$ cat src/rtl/mem_access_unit.sv
// MEM-stage data-memory access unit: turns load/store controls into a req/ack bus
// transaction with byte-lane alignment, extends load data and stalls for memory latency.
module mem_access_unit #(
    parameter int ADDR_W = 32
) (
    input  logic              clk,
    input  logic              nrst,
    input  logic              i_stall,
    input  logic              i_MEM_ctrl_MemRead,
    input  logic              i_MEM_ctrl_MemWrite,
    input  logic [1:0]        i_MEM_ctrl_Size,
    input  logic              i_MEM_ctrl_Unsigned,
    input  logic [ADDR_W-1:0] i_MEM_data_Addr,
    input  logic [31:0]       i_MEM_data_WData,
    output logic              o_stall,
    output logic              o_bubble,
    output logic              o_misalign,
    output logic [31:0]       o_MEM_data_RData,
    output logic              o_dm_req,
    output logic              o_dm_we,
    output logic [ADDR_W-1:0] o_dm_addr,
    output logic [3:0]        o_dm_be,
    output logic [31:0]       o_dm_wdata,
    input  logic              i_dm_ack,
    input  logic [31:0]       i_dm_rdata
);

    localparam logic [1:0] ST_IDLE = 2'd0;
    localparam logic [1:0] ST_WAIT = 2'd1;
    localparam logic [1:0] ST_DONE = 2'd2;

    logic [1:0]        state_q, state_d;
    logic              req_q, req_d;
    logic              we_q, we_d;
    logic [ADDR_W-1:0] addr_q, addr_d;
    logic [3:0]        be_q, be_d;
    logic [31:0]       wdata_q, wdata_d;
    logic [1:0]        size_q, size_d;
    logic              uns_q, uns_d;
    logic [1:0]        lane_q, lane_d;
    logic [31:0]       rdata_q, rdata_d;
    logic              access;
    logic              illegal;

    function automatic logic [3:0] lane_be(input logic [1:0] size, input logic [1:0] lane);
        case (size)
            2'b00:   lane_be = 4'b0001 << lane;
            2'b01:   lane_be = lane[1] ? 4'b1100 : 4'b0011;
            default: lane_be = 4'b1111;
        endcase
    endfunction

    function automatic logic [31:0] lane_wdata(input logic [1:0] size, input logic [31:0] wd);
        case (size)
            2'b00:   lane_wdata = {4{wd[7:0]}};
            2'b01:   lane_wdata = {2{wd[15:0]}};
            default: lane_wdata = wd;
        endcase
    endfunction

    // Pulls the addressed lane down to bit 0, then sign- or zero-extends it.
    function automatic logic [31:0] extract_load(input logic [31:0] word, input logic [1:0] size,
                                                 input logic uns, input logic [1:0] lane);
        logic [31:0]        shifted;
        logic signed [7:0]  b;
        logic signed [15:0] h;
        shifted = word >> {lane, 3'b000};
        b = shifted[7:0];
        h = lane[1] ? word[31:16] : word[15:0];
        case (size)
            2'b00:   extract_load = uns ? {24'd0, b} : {{24{b[7]}}, b};
            2'b01:   extract_load = uns ? {16'd0, h} : {{16{h[15]}}, h};
            default: extract_load = word;
        endcase
    endfunction

    always_comb begin
        access  = i_MEM_ctrl_MemRead ^ i_MEM_ctrl_MemWrite;
        illegal = access & ((i_MEM_ctrl_Size == 2'b11) ||
                            (i_MEM_ctrl_Size == 2'b01 && i_MEM_data_Addr[0]) ||
                            (i_MEM_ctrl_Size == 2'b10 && i_MEM_data_Addr[1:0] != 2'b00));
        state_d = state_q;
        req_d   = req_q;
        we_d    = we_q;
        addr_d  = addr_q;
        be_d    = be_q;
        wdata_d = wdata_q;
        size_d  = size_q;
        uns_d   = uns_q;
        lane_d  = lane_q;
        rdata_d = rdata_q;
        case (state_q)
            ST_IDLE: begin
                if (access && !illegal) begin
                    state_d = ST_WAIT;
                    req_d   = 1'b1;
                    we_d    = i_MEM_ctrl_MemWrite;
                    addr_d  = {i_MEM_data_Addr[ADDR_W-1:2], 2'b00};
                    be_d    = lane_be(i_MEM_ctrl_Size, i_MEM_data_Addr[1:0]);
                    wdata_d = lane_wdata(i_MEM_ctrl_Size, i_MEM_data_WData);
                    size_d  = i_MEM_ctrl_Size;
                    uns_d   = i_MEM_ctrl_Unsigned;
                    lane_d  = i_MEM_data_Addr[1:0];
                end
            end
            ST_WAIT: begin
                if (i_dm_ack) begin
                    state_d = ST_DONE;
                    req_d   = 1'b0;
                    we_d    = 1'b0;
                    if (!we_q) begin
                        rdata_d = extract_load(i_dm_rdata, size_q, uns_q, lane_q);
                    end
                end
            end
            ST_DONE: begin
                if (!i_stall) begin
                    state_d = ST_IDLE;
                end
            end
            default: state_d = ST_IDLE;
        endcase
    end

    always_ff @(posedge clk or negedge nrst) begin
        if (!nrst) begin
            state_q <= ST_IDLE;
            req_q   <= 1'b0;
            we_q    <= 1'b0;
            addr_q  <= '0;
            be_q    <= 4'd0;
            wdata_q <= 32'd0;
            size_q  <= 2'd0;
            uns_q   <= 1'b0;
            lane_q  <= 2'd0;
            rdata_q <= 32'd0;
        end else begin
            state_q <= state_d;
            req_q   <= req_d;
            we_q    <= we_d;
            addr_q  <= addr_d;
            be_q    <= be_d;
            wdata_q <= wdata_d;
            size_q  <= size_d;
            uns_q   <= uns_d;
            lane_q  <= lane_d;
            rdata_q <= rdata_d;
        end
    end

    assign o_misalign       = illegal;
    assign o_bubble         = illegal && (state_q == ST_IDLE);
    assign o_stall          = ((state_q == ST_IDLE) && access && !illegal) || (state_q == ST_WAIT);
    assign o_dm_req         = req_q;
    assign o_dm_we          = we_q;
    assign o_dm_addr        = addr_q;
    assign o_dm_be          = be_q;
    assign o_dm_wdata       = wdata_q;
    assign o_MEM_data_RData = rdata_q;

endmodule

$ cat config.mk
export PLATFORM = ihp-sg13g2
export DESIGN_NAME = mem_access_unit
export DESIGN_NICKNAME = d
export VERILOG_FILES = /design/src/rtl/mem_access_unit.sv
export SDC_FILE = /design/constraint.sdc
export NUM_CORES = 1
export LEC_CHECK = 0
export BUFFER_PORTS_ARGS = -buffer_cell sg13g2_buf_4
export CAP_MARGIN = 20
export CELL_PAD_IN_SITES_DETAIL_PLACEMENT = 1
export CELL_PAD_IN_SITES_GLOBAL_PLACEMENT = 1
export CORE_MARGIN = 20
export CORE_UTILIZATION = 36
export CTS_BUF_LIST = sg13g2_buf_8
export CTS_CLUSTER_DIAMETER = 200
export DETAILED_ROUTE_END_ITERATION = 7
export PLACE_DENSITY_LB_ADDON = 0.15
export SLEW_MARGIN = 20
export SYNTH_ARGS = -nofsm -noshare
export SYNTH_HDL_FRONTEND = slang
export SYNTH_SLANG_ARGS = --single-unit
$ cat constraint.sdc
create_clock -name clk -period 1 [get_ports clk]
set_input_delay 0.1 -clock clk [delete_from_list [all_inputs] [get_ports clk]]
set_output_delay 0.1 -clock clk [all_outputs]
set_load 0.1 [all_outputs]
# == Yosys cells after proc, flatten, opt, wreduce, memory -nomap -nowiden ==
# Index checks and enable logic that the tools add are counted.
# classes
eq_ne,9
n_shift,2
muxes,16
bitwise_logic,3
n_reduce_logical,19
# ops
op,n
$pmux 32 s2,2
$mux 32,2
$shr 32x5->8,1
$mux 16,1
$reduce_and 3->1,3
$pmux 4 s2,1
$eq 2x1->1 const B,3
$eq 2x2->1 const B,3
$logic_and 1x1->1,6
$logic_not 2->1,3
$mux 2,3
$ne 2x2->1 const B,3
$pmux 2 s3,1
$mux 4,1
$pmux 1 s2,2
$reduce_bool 2->1,2
$shl 1x2->4 const A,1
$logic_or 1x1->1,3
$mux 1,3
$reduce_and 2->1,1
$and 1x1->1,1
$logic_not 1->1,1
$not 1->1,1
$xor 1x1->1,1
# totals
reg_bits,107
inputBits,105
output_inout_bits,105

# == Longest topological paths before layout ==
# Gate-level depths: netlist of run 1.
# logic_depth
word_depth,9
ltp_mapped,9

# == Least setup slack after synthesis of run 1 ==
# OpenSTA, ideal clock, no wires.
# synth_path
path_kind,input to output
from,input i_MEM_data_Addr[0]
to,output o_stall
arrival_time_ps,1143
path_slack_ps,-243
stages,6
cell_sequence,buf_4 -> o21ai_1 -> a21o_1 -> buf_4 -> a21oi_1 -> nor2_1
# synth_between
elab_chain_cells,7
# synth_lines
item,line_no,source
from (decl),13,"input logic [ADDR_W-1:0] i_MEM_data_Addr,"
$reduce_bool 2->1 or $logic_and 1x1->1 (tied branches),"81, 80",
$logic_and 1x1->1 or $logic_or 1x1->1 (tied branches),"81, 79",
$logic_or 1x1->1 *,80,(i_MEM_ctrl_Size == 2'b01 && i_MEM_data_Addr[0]) ||
$and 1x1->1 *,79,illegal = access & ((i_MEM_ctrl_Size == 2'b11) ||
$logic_not 1->1 *,153,assign o_stall = ((state_q == ST_IDLE) && access && !illegal) || (state_q == ST_WAIT);
$logic_and 1x1->1 *,153,
$logic_or 1x1->1 *,153,
to (decl),15,"output logic o_stall,"
# Mark *: on every way between the ends. The rest lies on a longest branch, timed or not.

# == Worst setup path in the final report of run 1 ==
# layout_path
from,register lane_q[1]
to,register rdata_q[19] (netlist: o_MEM_data_RData[19])
# layout_between
elab_chain_cells,3
# layout_lines
item,line_no,source
from (decl),40,"logic [1:0] lane_q, lane_d;"
from (signal assigned),146,lane_q <= lane_d;
$shr 32x5->8 or $mux 16 (tied branches),"67, 69",
$mux 32 (on tied branches),"71, 72",
$pmux 32 s2 *,70,case (size)
to (signal assigned),147,rdata_q <= rdata_d;
to (decl),41,"logic [31:0] rdata_q, rdata_d;"
# Marks and branches as above.
# A chain may end at the register's enable or synchronous reset.

==> results of run 1 <==
==> sequential cells by signal (all words and copies together), names as in the netlist <==
| register | flops |
|---|---|
| lane_q | 2 |
| o_dm_req | 1 |
| state_q | 2 |
| size_q | 2 |
| o_MEM_data_RData | 32 |
| o_dm_addr | 30 |
| o_dm_we | 1 |
| o_dm_wdata | 32 |
| o_dm_be | 4 |
| uns_q | 1 |
==> worst max path at each step <==
stage | start | endpoint | depth (start not counted)
floorplan | lane_q[1]$_DFFE_PN0P_ | o_MEM_data_RData[22]$_DFFE_PN0P_ | 7
global placement | lane_q[1]$_DFFE_PN0P_ | o_MEM_data_RData[3]$_DFFE_PN0P_ | 7
detailed placement | lane_q[1]$_DFFE_PN0P_ | o_MEM_data_RData[0]$_DFFE_PN0P_ | 7
CTS | lane_q[1]$_DFFE_PN0P_ | o_MEM_data_RData[19]$_DFFE_PN0P_ | 6
global route | lane_q[1]$_DFFE_PN0P_ | o_MEM_data_RData[19]$_DFFE_PN0P_ | 6
finish | lane_q[1]$_DFFE_PN0P_ | o_MEM_data_RData[19]$_DFFE_PN0P_ | 6
==> stage by stage <==
stage	instance area [um^2]	power, uW	std cells	hold slack (ps)	TNS (ps)
2_1_floorplan	9954	18850	482	197.0	-4466
3_3_place_gp	13350	22560	754	278.6	-3625
3_5_place_dp	13350	22750	754	281.5	-5903
4_1_cts	14110	25530	797	21.28	-3176
5_1_grt	14200	26390	803	20.15	-8844
6_report	14200	25390	803	36.87	-3383
==> worst register-to-register path, stage delays in order, from the launching register on <==
cell and delay [ps]:
dfrbpq_2 200, mux2_1 170, or2_1 120, a221oi_1 190, buf_2 170, buf_8 100, a221oi_1 80
==> layout make-up <==
type | instances | share of cell area
clock inverters | 15 | 0.005750
repair buffers | 333 | 0.3137
clock buffers | 17 | 0.02824
tie cells | 2 | 0.001022
inverters | 6 | 0.002300
flip-flops and latches | 107 | 0.3697
multi-input cells | 323 | 0.2793
==> cells by family (layout without fill, tap and decap cells) <==
group,count (synthesis),count (layout),share of synthesized area
other,1,2,0.0007407
xor gates and xnor gates,2,2,0.002963
and+or+nand+nor,143,143,0.1237
AOI/OAI and AO/OA,84,84,0.09870
muxes,94,94,0.1757
DFF,107,107,0.5350
buffers and inverters,50,371,0.06315
==> repair_timing <==
action | CTS | global route
endpoints found under the setup margin | 60 | 93
pin swaps | 21 | 11
setup buffers | 12 | 10
gates resized for setup | 29 | 7
hold buffers | 0 | 0
==> metal layers <==
layer   GRT usage  vias to the layer above  part of all wire
Metal1          -                     2432                 -
Metal2     0.2099                     2146              0.54
Metal3     0.1327                       51              0.45
Metal4          0                        0             0.012
Metal5          0                        -                 0
==> Yosys cell counts <==
master,n
dfrbpq_1,107
mux2_1,85
nand2_1,43
a221oi_1,32
nor2_1,32
o21ai_1,31
buf_1,28
and2_1,27
a21oi_1,12
nor2b_1,12
mux2_2,9
a21o_1,8
and3_1,8
buf_8,7
nand4_1,7
inv_1,6
buf_4,5
nand3_1,5
buf_16,3
or2_1,3
xor2_1,2
a22oi_1,1
and2_2,1
buf_2,1
nand2b_1,1
nand3b_1,1
nor2_2,1
nor3_1,1
or2_2,1
tielo,1
==> power by group <==
group | internal (uW) | total (uW) | switching, uW
combinational | 4460 | 13500 | 9080
sequential | 8620 | 9460 | 836
clock | 1290 | 2390 | 1100
total | 14400 | 25400 | 11000
==> out/results.tsv, run 1 <==
metric	value	unit
outcome	complete, but fails checks	
violations	fanout limit, setup timing	
hold_depth	3	
cp.arrival	1260	ps
place_congestion	0.5826	
crit_top_cell	a221oi_1	
slew_headroom	0.9032	
tightest_slew	242.7	ps
die_y	205.0	um
yosysSeqAreaShare	0.5350	
layout.area.seq	5249	um^2
drt-initial-drc-count	181	
grt_start_max_net_pins	17	
cts_max_level	4	
rows	42	
rsz0062_at_grt	true	
setup.worst_path.end_class	register	
r2r_cells	6	
drv_fanout	1	
routed_wl	25910	um
fin_crit_sh	1.158	
timing.rr.start	lane_q[1]$_DFFE_PN0P_	
multiInputGateArea	3966	um^2
wl_metal4	320	um
cp-start-kind	register	
slew_violations	0	
cpLargestDelayFamily	buffers and inverters	
cts.sinks	107	
clkTransAtPathRegs	30	ps
utilization	0.5432	
viasPerCell	5.765	
firstDrtPassIters	4	
grt_pass1_wl	39180	um
min_to	state_q[1]$_DFFE_PN0P_	
setup_ws	-157.5	ps
nets	895	
netlist_area	9798	um^2
crit_type	register to register	
hold_start	i_stall	
wl_metal3	11630	um
start_util	0.3748	
post-place-ws	-192.4	ps
hp-class	input pin to register	
peakVddDrop	26.19	mV
wl_per_cell	32.27	um
cap_violations	0	
synthCells	481	
routedLengthmetal2	13960	um
core_area	26140	um^2
worst_ep_required_time	1110	ps
layout_commonest_cell	buf_4	
cts_tree	done	
dieWidth	205.0	um
r2r_end	o_MEM_data_RData[19]$_DFFE_PN0P_	
cts-root-buf	buf_8	
grt_pass1_vias	5225	
areaGrowthSynthToFinish	44.93	%
cpMaxStageDelayCell	dfrbpq_2	
synth_top_area_frac	0.5350	
finalClockSkew	8.083	ps
crit_buf_inv	2	
cts_inserted_buffers	17	
ys_ff_latch	107	
crit_chain	mux2_1, or2_1, a221oi_1, buf_2, buf_8, a221oi_1	
synth.largest_area_cell	dfrbpq_1	
hold_viol_final	0	
overflow	0	
max_freq	863.9	MHz
fillers	1661	
critPathMaxStageDelay	200	ps
synth_area_leaders	dfrbpq_1 (54%), mux2_1 (16%), a221oi_1 (4.7%)	
drive_gt1_frac	0.3711	
taps	0	
antenna_found_initial	0	
yosys_warnings	1	
path_max_fanout	8	
drc_errors	0	
pwr_density_cell	1788	nW/um^2
diodes	0	
pin_count	210	
route.vias.total	4629	
place_hpwl	21490	um
fp.dieArea	42010	um^2
avgSynthCellArea	20.37	um^2
drtAntennaViolNets	0	
final_cell_mix	buf_4 (212), dfrbpq_1 (103), mux2_1 (85), buf_1 (78), nand2_1 (42)	
clk_path_buf_depth	2	
synthDistinctLibCells	30	
period_needed	1158	ps
io_buffers	207	
reg2reg_slack	-160	ps
track_usage	0.08352	
p_leak	0.7986	uW
setup_viol	51	
clkLatencyLatePin	240	ps
No activity file was read; power rests on OpenSTA's default activity.
==> run 2, diff against run 1 <==
--- a/config.mk
+++ b/config.mk
@@ -14,7 +14,9 @@
 export CTS_BUF_LIST = sg13g2_buf_8
 export CTS_CLUSTER_DIAMETER = 200
 export DETAILED_ROUTE_END_ITERATION = 7
+export MAX_ROUTING_LAYER = Metal4
 export PLACE_DENSITY_LB_ADDON = 0.15
+export SETUP_SLACK_MARGIN = 0.05
 export SLEW_MARGIN = 20
 export SYNTH_ARGS = -nofsm -noshare
 export SYNTH_HDL_FRONTEND = slang
==> run 2 against run 1 <==
Net effect:
- the run still ends with fanout limit, setup timing unresolved
- highest routed layer unchanged
- critical path type unchanged
- register-to-register slack worse by 20 ps
- global-route usage increased by 3.2 points
- fmax down 1.5%
- routed wire length increased by 1.9%
==> out/results.tsv, run 2 (synthesis gave the netlist of run 1 again) <==
metric	value	unit
outcome	complete, but fails checks	
violations	fanout limit, setup timing	
rsz0062_at_grt	true	
worst_ep_required_time	1080	ps
finalClockSkew	6.054	ps
nets	900	
crit_type	register to register	
final_cell_mix	buf_4 (211), dfrbpq_1 (102), mux2_1 (85), buf_1 (68), buf_8 (43)	
drv_fanout	1	
path_max_fanout	8	
cap_violations	0	
slew_headroom	0.9000	
cpMaxStageDelayCell	a221oi_1	
diodes	0	
critPathMaxStageDelay	230	ps
start_util	0.3748	
fin_crit_sh	1.175	
layout_commonest_cell	buf_4	
r2r_end	o_MEM_data_RData[21]$_DFFE_PN0P_	
place_congestion	0.7191	
min_to	state_q[1]$_DFFE_PN0P_	
firstDrtPassIters	4	
hp-class	input pin to register	
fin_tns_setup	-8830	ps
taps	0	
pin_count	210	
routed_wl	26410	um
wl_per_cell	32.68	um
cts_inserted_buffers	17	
place_hpwl	21450	um
timing.rr.start	lane_q[0]$_DFFE_PN0P_	
clk_path_buf_depth	2	
swShare	0.4314	
power_switching	11080	uW
clkLatencyLatePin	240	ps
track_usage	0.1157	
fp.dieArea	42010	um^2
hold_start	i_stall	
cts_max_level	4	
areaGrowthSynthToFinish	49.44	%
pwr-share-clk	0.092	
drt-initial-drc-count	216	
hold_ws	41.63	ps
hold_depth	3	
grt_pass1_vias	5201	
reg2reg_slack	-170	ps
antenna_found_initial	0	
slew_violations	0	
drc_errors	0	
pwr_density_cell	1753	nW/um^2
viasPerCell	5.798	
crit_top_cell	a221oi_1	
ctsHoldBuffers	0	
fin_area	14640	um^2
p_leak	0.7898	uW
setup_ws	-174.9	ps
drtAntennaViolNets	0	
cts-root-buf	buf_8	
setup_viol	102	
dpl_cell_area	13450	um^2
setup.worst_path.end_class	register	
cp.arrival	1260	ps
core_area	26140	um^2
max_freq	851.2	MHz
hold_viol_final	0	
cp-start-kind	register	
r2r_cells	6	
overflow	0	
cts_tree	done	
die_y	205.0	um
route.vias.total	4685	
grt_start_max_net_pins	17	
clkTransAtPathRegs	40	ps
period_needed	1175	ps
drive_gt1_frac	0.3861	
io_buffers	207	
dieWidth	205.0	um
rows	42	
grt_pass1_wl	39400	um
p_comb_frac	0.539	
cts.sinks	107	
p_seq_frac	0.369	
crit_chain	nand2_1, a221oi_1, a221oi_1, buf_2, buf_8, a221oi_1	
tightest_slew	250.7	ps
peakVddDrop	57.12	mV
internal_power	14590	uW
[run 2: metrics by stage]
stage	power, uW	std cells	worst slack [ps]	utilization
after floorplan	18870	482	-110.2	-
after global placement	22640	757	-95.80	0.5144
after detailed placement	22850	757	-141.1	0.5144
after CTS	25680	802	-126.0	0.5514
after global routing	26680	808	-237.5	0.5602
final	25670	808	-174.9	0.5602
[run 2: worst max-delay path by stage]
stage / to / start / slack [ps]
after floorplan: o_MEM_data_RData[22]$_DFFE_PN0P_ / lane_q[1]$_DFFE_PN0P_ / -110
after global placement: o_MEM_data_RData[30]$_DFFE_PN0P_ / lane_q[1]$_DFFE_PN0P_ / -100
after detailed placement: o_MEM_data_RData[21]$_DFFE_PN0P_ / lane_q[1]$_DFFE_PN0P_ / -140
after CTS: o_MEM_data_RData[21]$_DFFE_PN0P_ / lane_q[1]$_DFFE_PN0P_ / -130
after global routing: o_MEM_data_RData[26]$_DFFE_PN0P_ / lane_q[1]$_DFFE_PN0P_ / -240
final: o_MEM_data_RData[21]$_DFFE_PN0P_ / lane_q[0]$_DFFE_PN0P_ / -170
[run 2: layer usage]
| layer | vias up | part of all wire | global-route usage | routed length [um] |
|---|---|---|---|---|
| Metal3 | 79 | 0.44 | 0.1332 | 11720 |
| Metal2 | 2174 | 0.54 | 0.2083 | 14210 |
| Metal4 | 0 | 0.018 | 0.0004214 | 474 |
| Metal1 | 2432 | - | - | - |
| Metal5 | - | 0 | - | 0 |
[run 2: area by class of cell]
class	instances	area, um^2
Fill cell	1626	11500
Sequential cell	107	5251
Timing Repair Buffer	338	4904
Multi-Input combinational cell	323	3957
Clock buffer	17	401.0
Clock inverter	15	81.65
Inverter	6	32.66
Tie cell	2	14.52
[run 2: worst max-delay path, delay by kind of cell (launching register included)]
| family | cells | cell delay (ps) |
|---|---|---|
| DFF | 1 | 210 |
| and+or+nand+nor | 1 | 60 |
| AOI/OAI and AO/OA | 3 | 520 |
| buffers and inverters | 2 | 240 |
[run 2: power by group through the flow]
| stage | Clock, uW | Combinational [uW] | Sequential (uW) |
|---|---|---|---|
| after floorplan | 0 | 2910 | 16000 |
| after global placement | 0 | 13200 | 9480 |
| after detailed placement | 0 | 13300 | 9540 |
| after CTS | 2430 | 13700 | 9510 |
| after global routing | 2550 | 14400 | 9680 |
| final | 2360 | 13800 | 9470 |
[run 2: timing repair]
item,4_1_cts,5_1_grt
setup buffers,13,8
setup endpoints to repair,98,108
pin swaps,28,23
resized for setup,38,20
==> run 3, diff against run 2 <==
--- a/config.mk
+++ b/config.mk
@@ -16,6 +16,7 @@
 export DETAILED_ROUTE_END_ITERATION = 7
 export MAX_ROUTING_LAYER = Metal4
 export PLACE_DENSITY_LB_ADDON = 0.15
+export RECOVER_POWER = 25
 export SETUP_SLACK_MARGIN = 0.05
 export SLEW_MARGIN = 20
 export SYNTH_ARGS = -nofsm -noshare
==> run 3 against run 2 <==
Net effect:
- the flow still finishes with violations (fanout limit, setup timing)
- die area unchanged
- fmax is 0.95% higher
- hold slack hardly changed
- first-iteration DRC count is 14% lower
- cell count is the same
- non-clock buffer count is the same
- clock skew rose by 0.64 ps
==> out/results.tsv, run 3 (synthesis gave the netlist of run 1 again) <==
metric	value	unit
drv_fanout	1	
start_util	0.3748	
clk_path_buf_depth	2	
utilization	0.5586	
track_usage	0.1157	
rsz0062_at_grt	true	
max_freq	859.3	MHz
setup.worst_path.end_class	register	
fp.dieArea	42010	um^2
p_leak	0.7903	uW
rows	42	
cts_inserted_buffers	17	
grt_pass1_wl	39400	um
hp-class	input pin to register	
setup_ws	-163.8	ps
power	25670	uW
routed_wl	26390	um
firstDrtPassIters	4	
final_cell_mix	buf_4 (210), dfrbpq_1 (102), mux2_1 (85), buf_1 (72)	
cts-root-buf	buf_8	
die_y	205.0	um
crit_top_cell	a221oi_1	
outcome	complete, but fails checks	
finalClockSkew	6.689	ps
place_congestion	0.7191	
fin_crit_sh	1.164	
setup_viol	101	
timing.rr.start	lane_q[0]$_DFFE_PN0P_	
slew_violations	0	
grt_pass1_vias	5201	
cts.sinks	107	
crit_type	register to register	
drive_gt1_frac	0.3812	
slew_headroom	0.8999	
hold_start	i_stall	
overflow	0	
worst_ep_required_time	1080	ps
hold_viol_final	0	
ctsHoldBuffers	0	
drc_errors	0	
core_area	26140	um^2
crit_chain	nand2_1, a221oi_1, a221oi_1, buf_2, buf_8, a221oi_1	
reg2reg_slack	-160	ps
startpoint	lane_q[0]$_DFFE_PN0P_	
cpMaxStageDelayCell	a221oi_1	
pwr_density_cell	1758	nW/um^2
violations	fanout limit, setup timing	
path_max_fanout	8	
cp.arrival	1250	ps
clkLatencyLatePin	240	ps
drtAntennaViolNets	0	
place_hpwl	21450	um
fillers	1632	
cp-start-kind	register	
io_buffers	207	
cts_max_level	4	
areaGrowthSynthToFinish	49.02	%
wl_per_cell	32.66	um
antenna_found_initial	0	
cap_violations	0	
viasPerCell	5.832	
period_needed	1164	ps
cts_tree	done	
dieWidth	205.0	um
critPathMaxStageDelay	220	ps
drt-initial-drc-count	186	
nets	900	
taps	0	
peakVddDrop	57.12	mV
diodes	0	
tightest_slew	250.9	ps
clkTransAtPathRegs	40	ps
pin_count	210	
layout_commonest_cell	buf_4	
route.vias.total	4712	
grt_start_max_net_pins	17	
run 3: worst paths after layout:
check | endpoint | cells after the start
max | o_MEM_data_RData[21]$_DFFE_PN0P_ | 6
min | state_q[1]$_DFFE_PN0P_ | 3
max reg2reg | o_MEM_data_RData[21]$_DFFE_PN0P_ | 6
min reg2reg | o_MEM_data_RData[2]$_DFFE_PN0P_ | 2
max in group asynchronous | o_dm_wdata[9]$_DFFE_PN0P_ | 3
min in group asynchronous | o_dm_addr[20]$_DFFE_PN0P_ | 2
run 3: power by group:
part           internal [uW]  switching [uW]  total (uW)
sequential              8630             839        9470
combinational           4670            9170       13800
clock                   1290            1070        2360
run 3: worst max-delay path, delay by kind of cell (launching register included):
family                 cells  cell delay [ps]
flip-flops                 1              210
AND/OR/NAND/NOR            1               50
buffers and inverters      2              240
AO/OA/AOI/OAI              3              510
run 3: metrics by stage:
stage	cell area (um^2)	hold slack, ps	std cells	setup TNS (ps)	setup WS (ps)
6_report	14600	41.57	808	-8597	-163.8
5_1_grt	14600	24.54	808	-14010	-237.5
4_1_cts	14410	20.25	802	-3032	-126.0
3_5_place_dp	13450	278.3	757	-5216	-141.1
3_3_place_gp	13450	279.7	757	-2425	-95.80
2_1_floorplan	9985	197.0	482	-4464	-110.2
run 3: area by class of cell:
cell class | instances | area (um^2) | area share
sequential | 107 | 5251 | 0.3596
tie | 2 | 14.52 | 0.0009942
inverter | 6 | 32.66 | 0.002237
multi-input combinational | 323 | 3957 | 0.2710
clock buffer | 17 | 401.0 | 0.02746
clock inverter | 15 | 81.65 | 0.005592
timing repair buffer | 338 | 4863 | 0.3330
run 3: routing by layer:
metal | track usage | share of wire | wire (um) | vias to the layer above
Metal1 | - | - | - | 2433
Metal3 | 0.1332 | 0.44 | 11730 | 85
Metal2 | 0.2083 | 0.54 | 14170 | 2194
Metal5 | - | 0 | 0 | -
Metal4 | 0.0004214 | 0.019 | 495 | 0
run 3: timing repair:
action                                  4_1_cts  5_1_grt
resized for setup                            38       20
setup buffers                                13        8
endpoints found under the setup margin       98      108
pin swaps                                    28       23
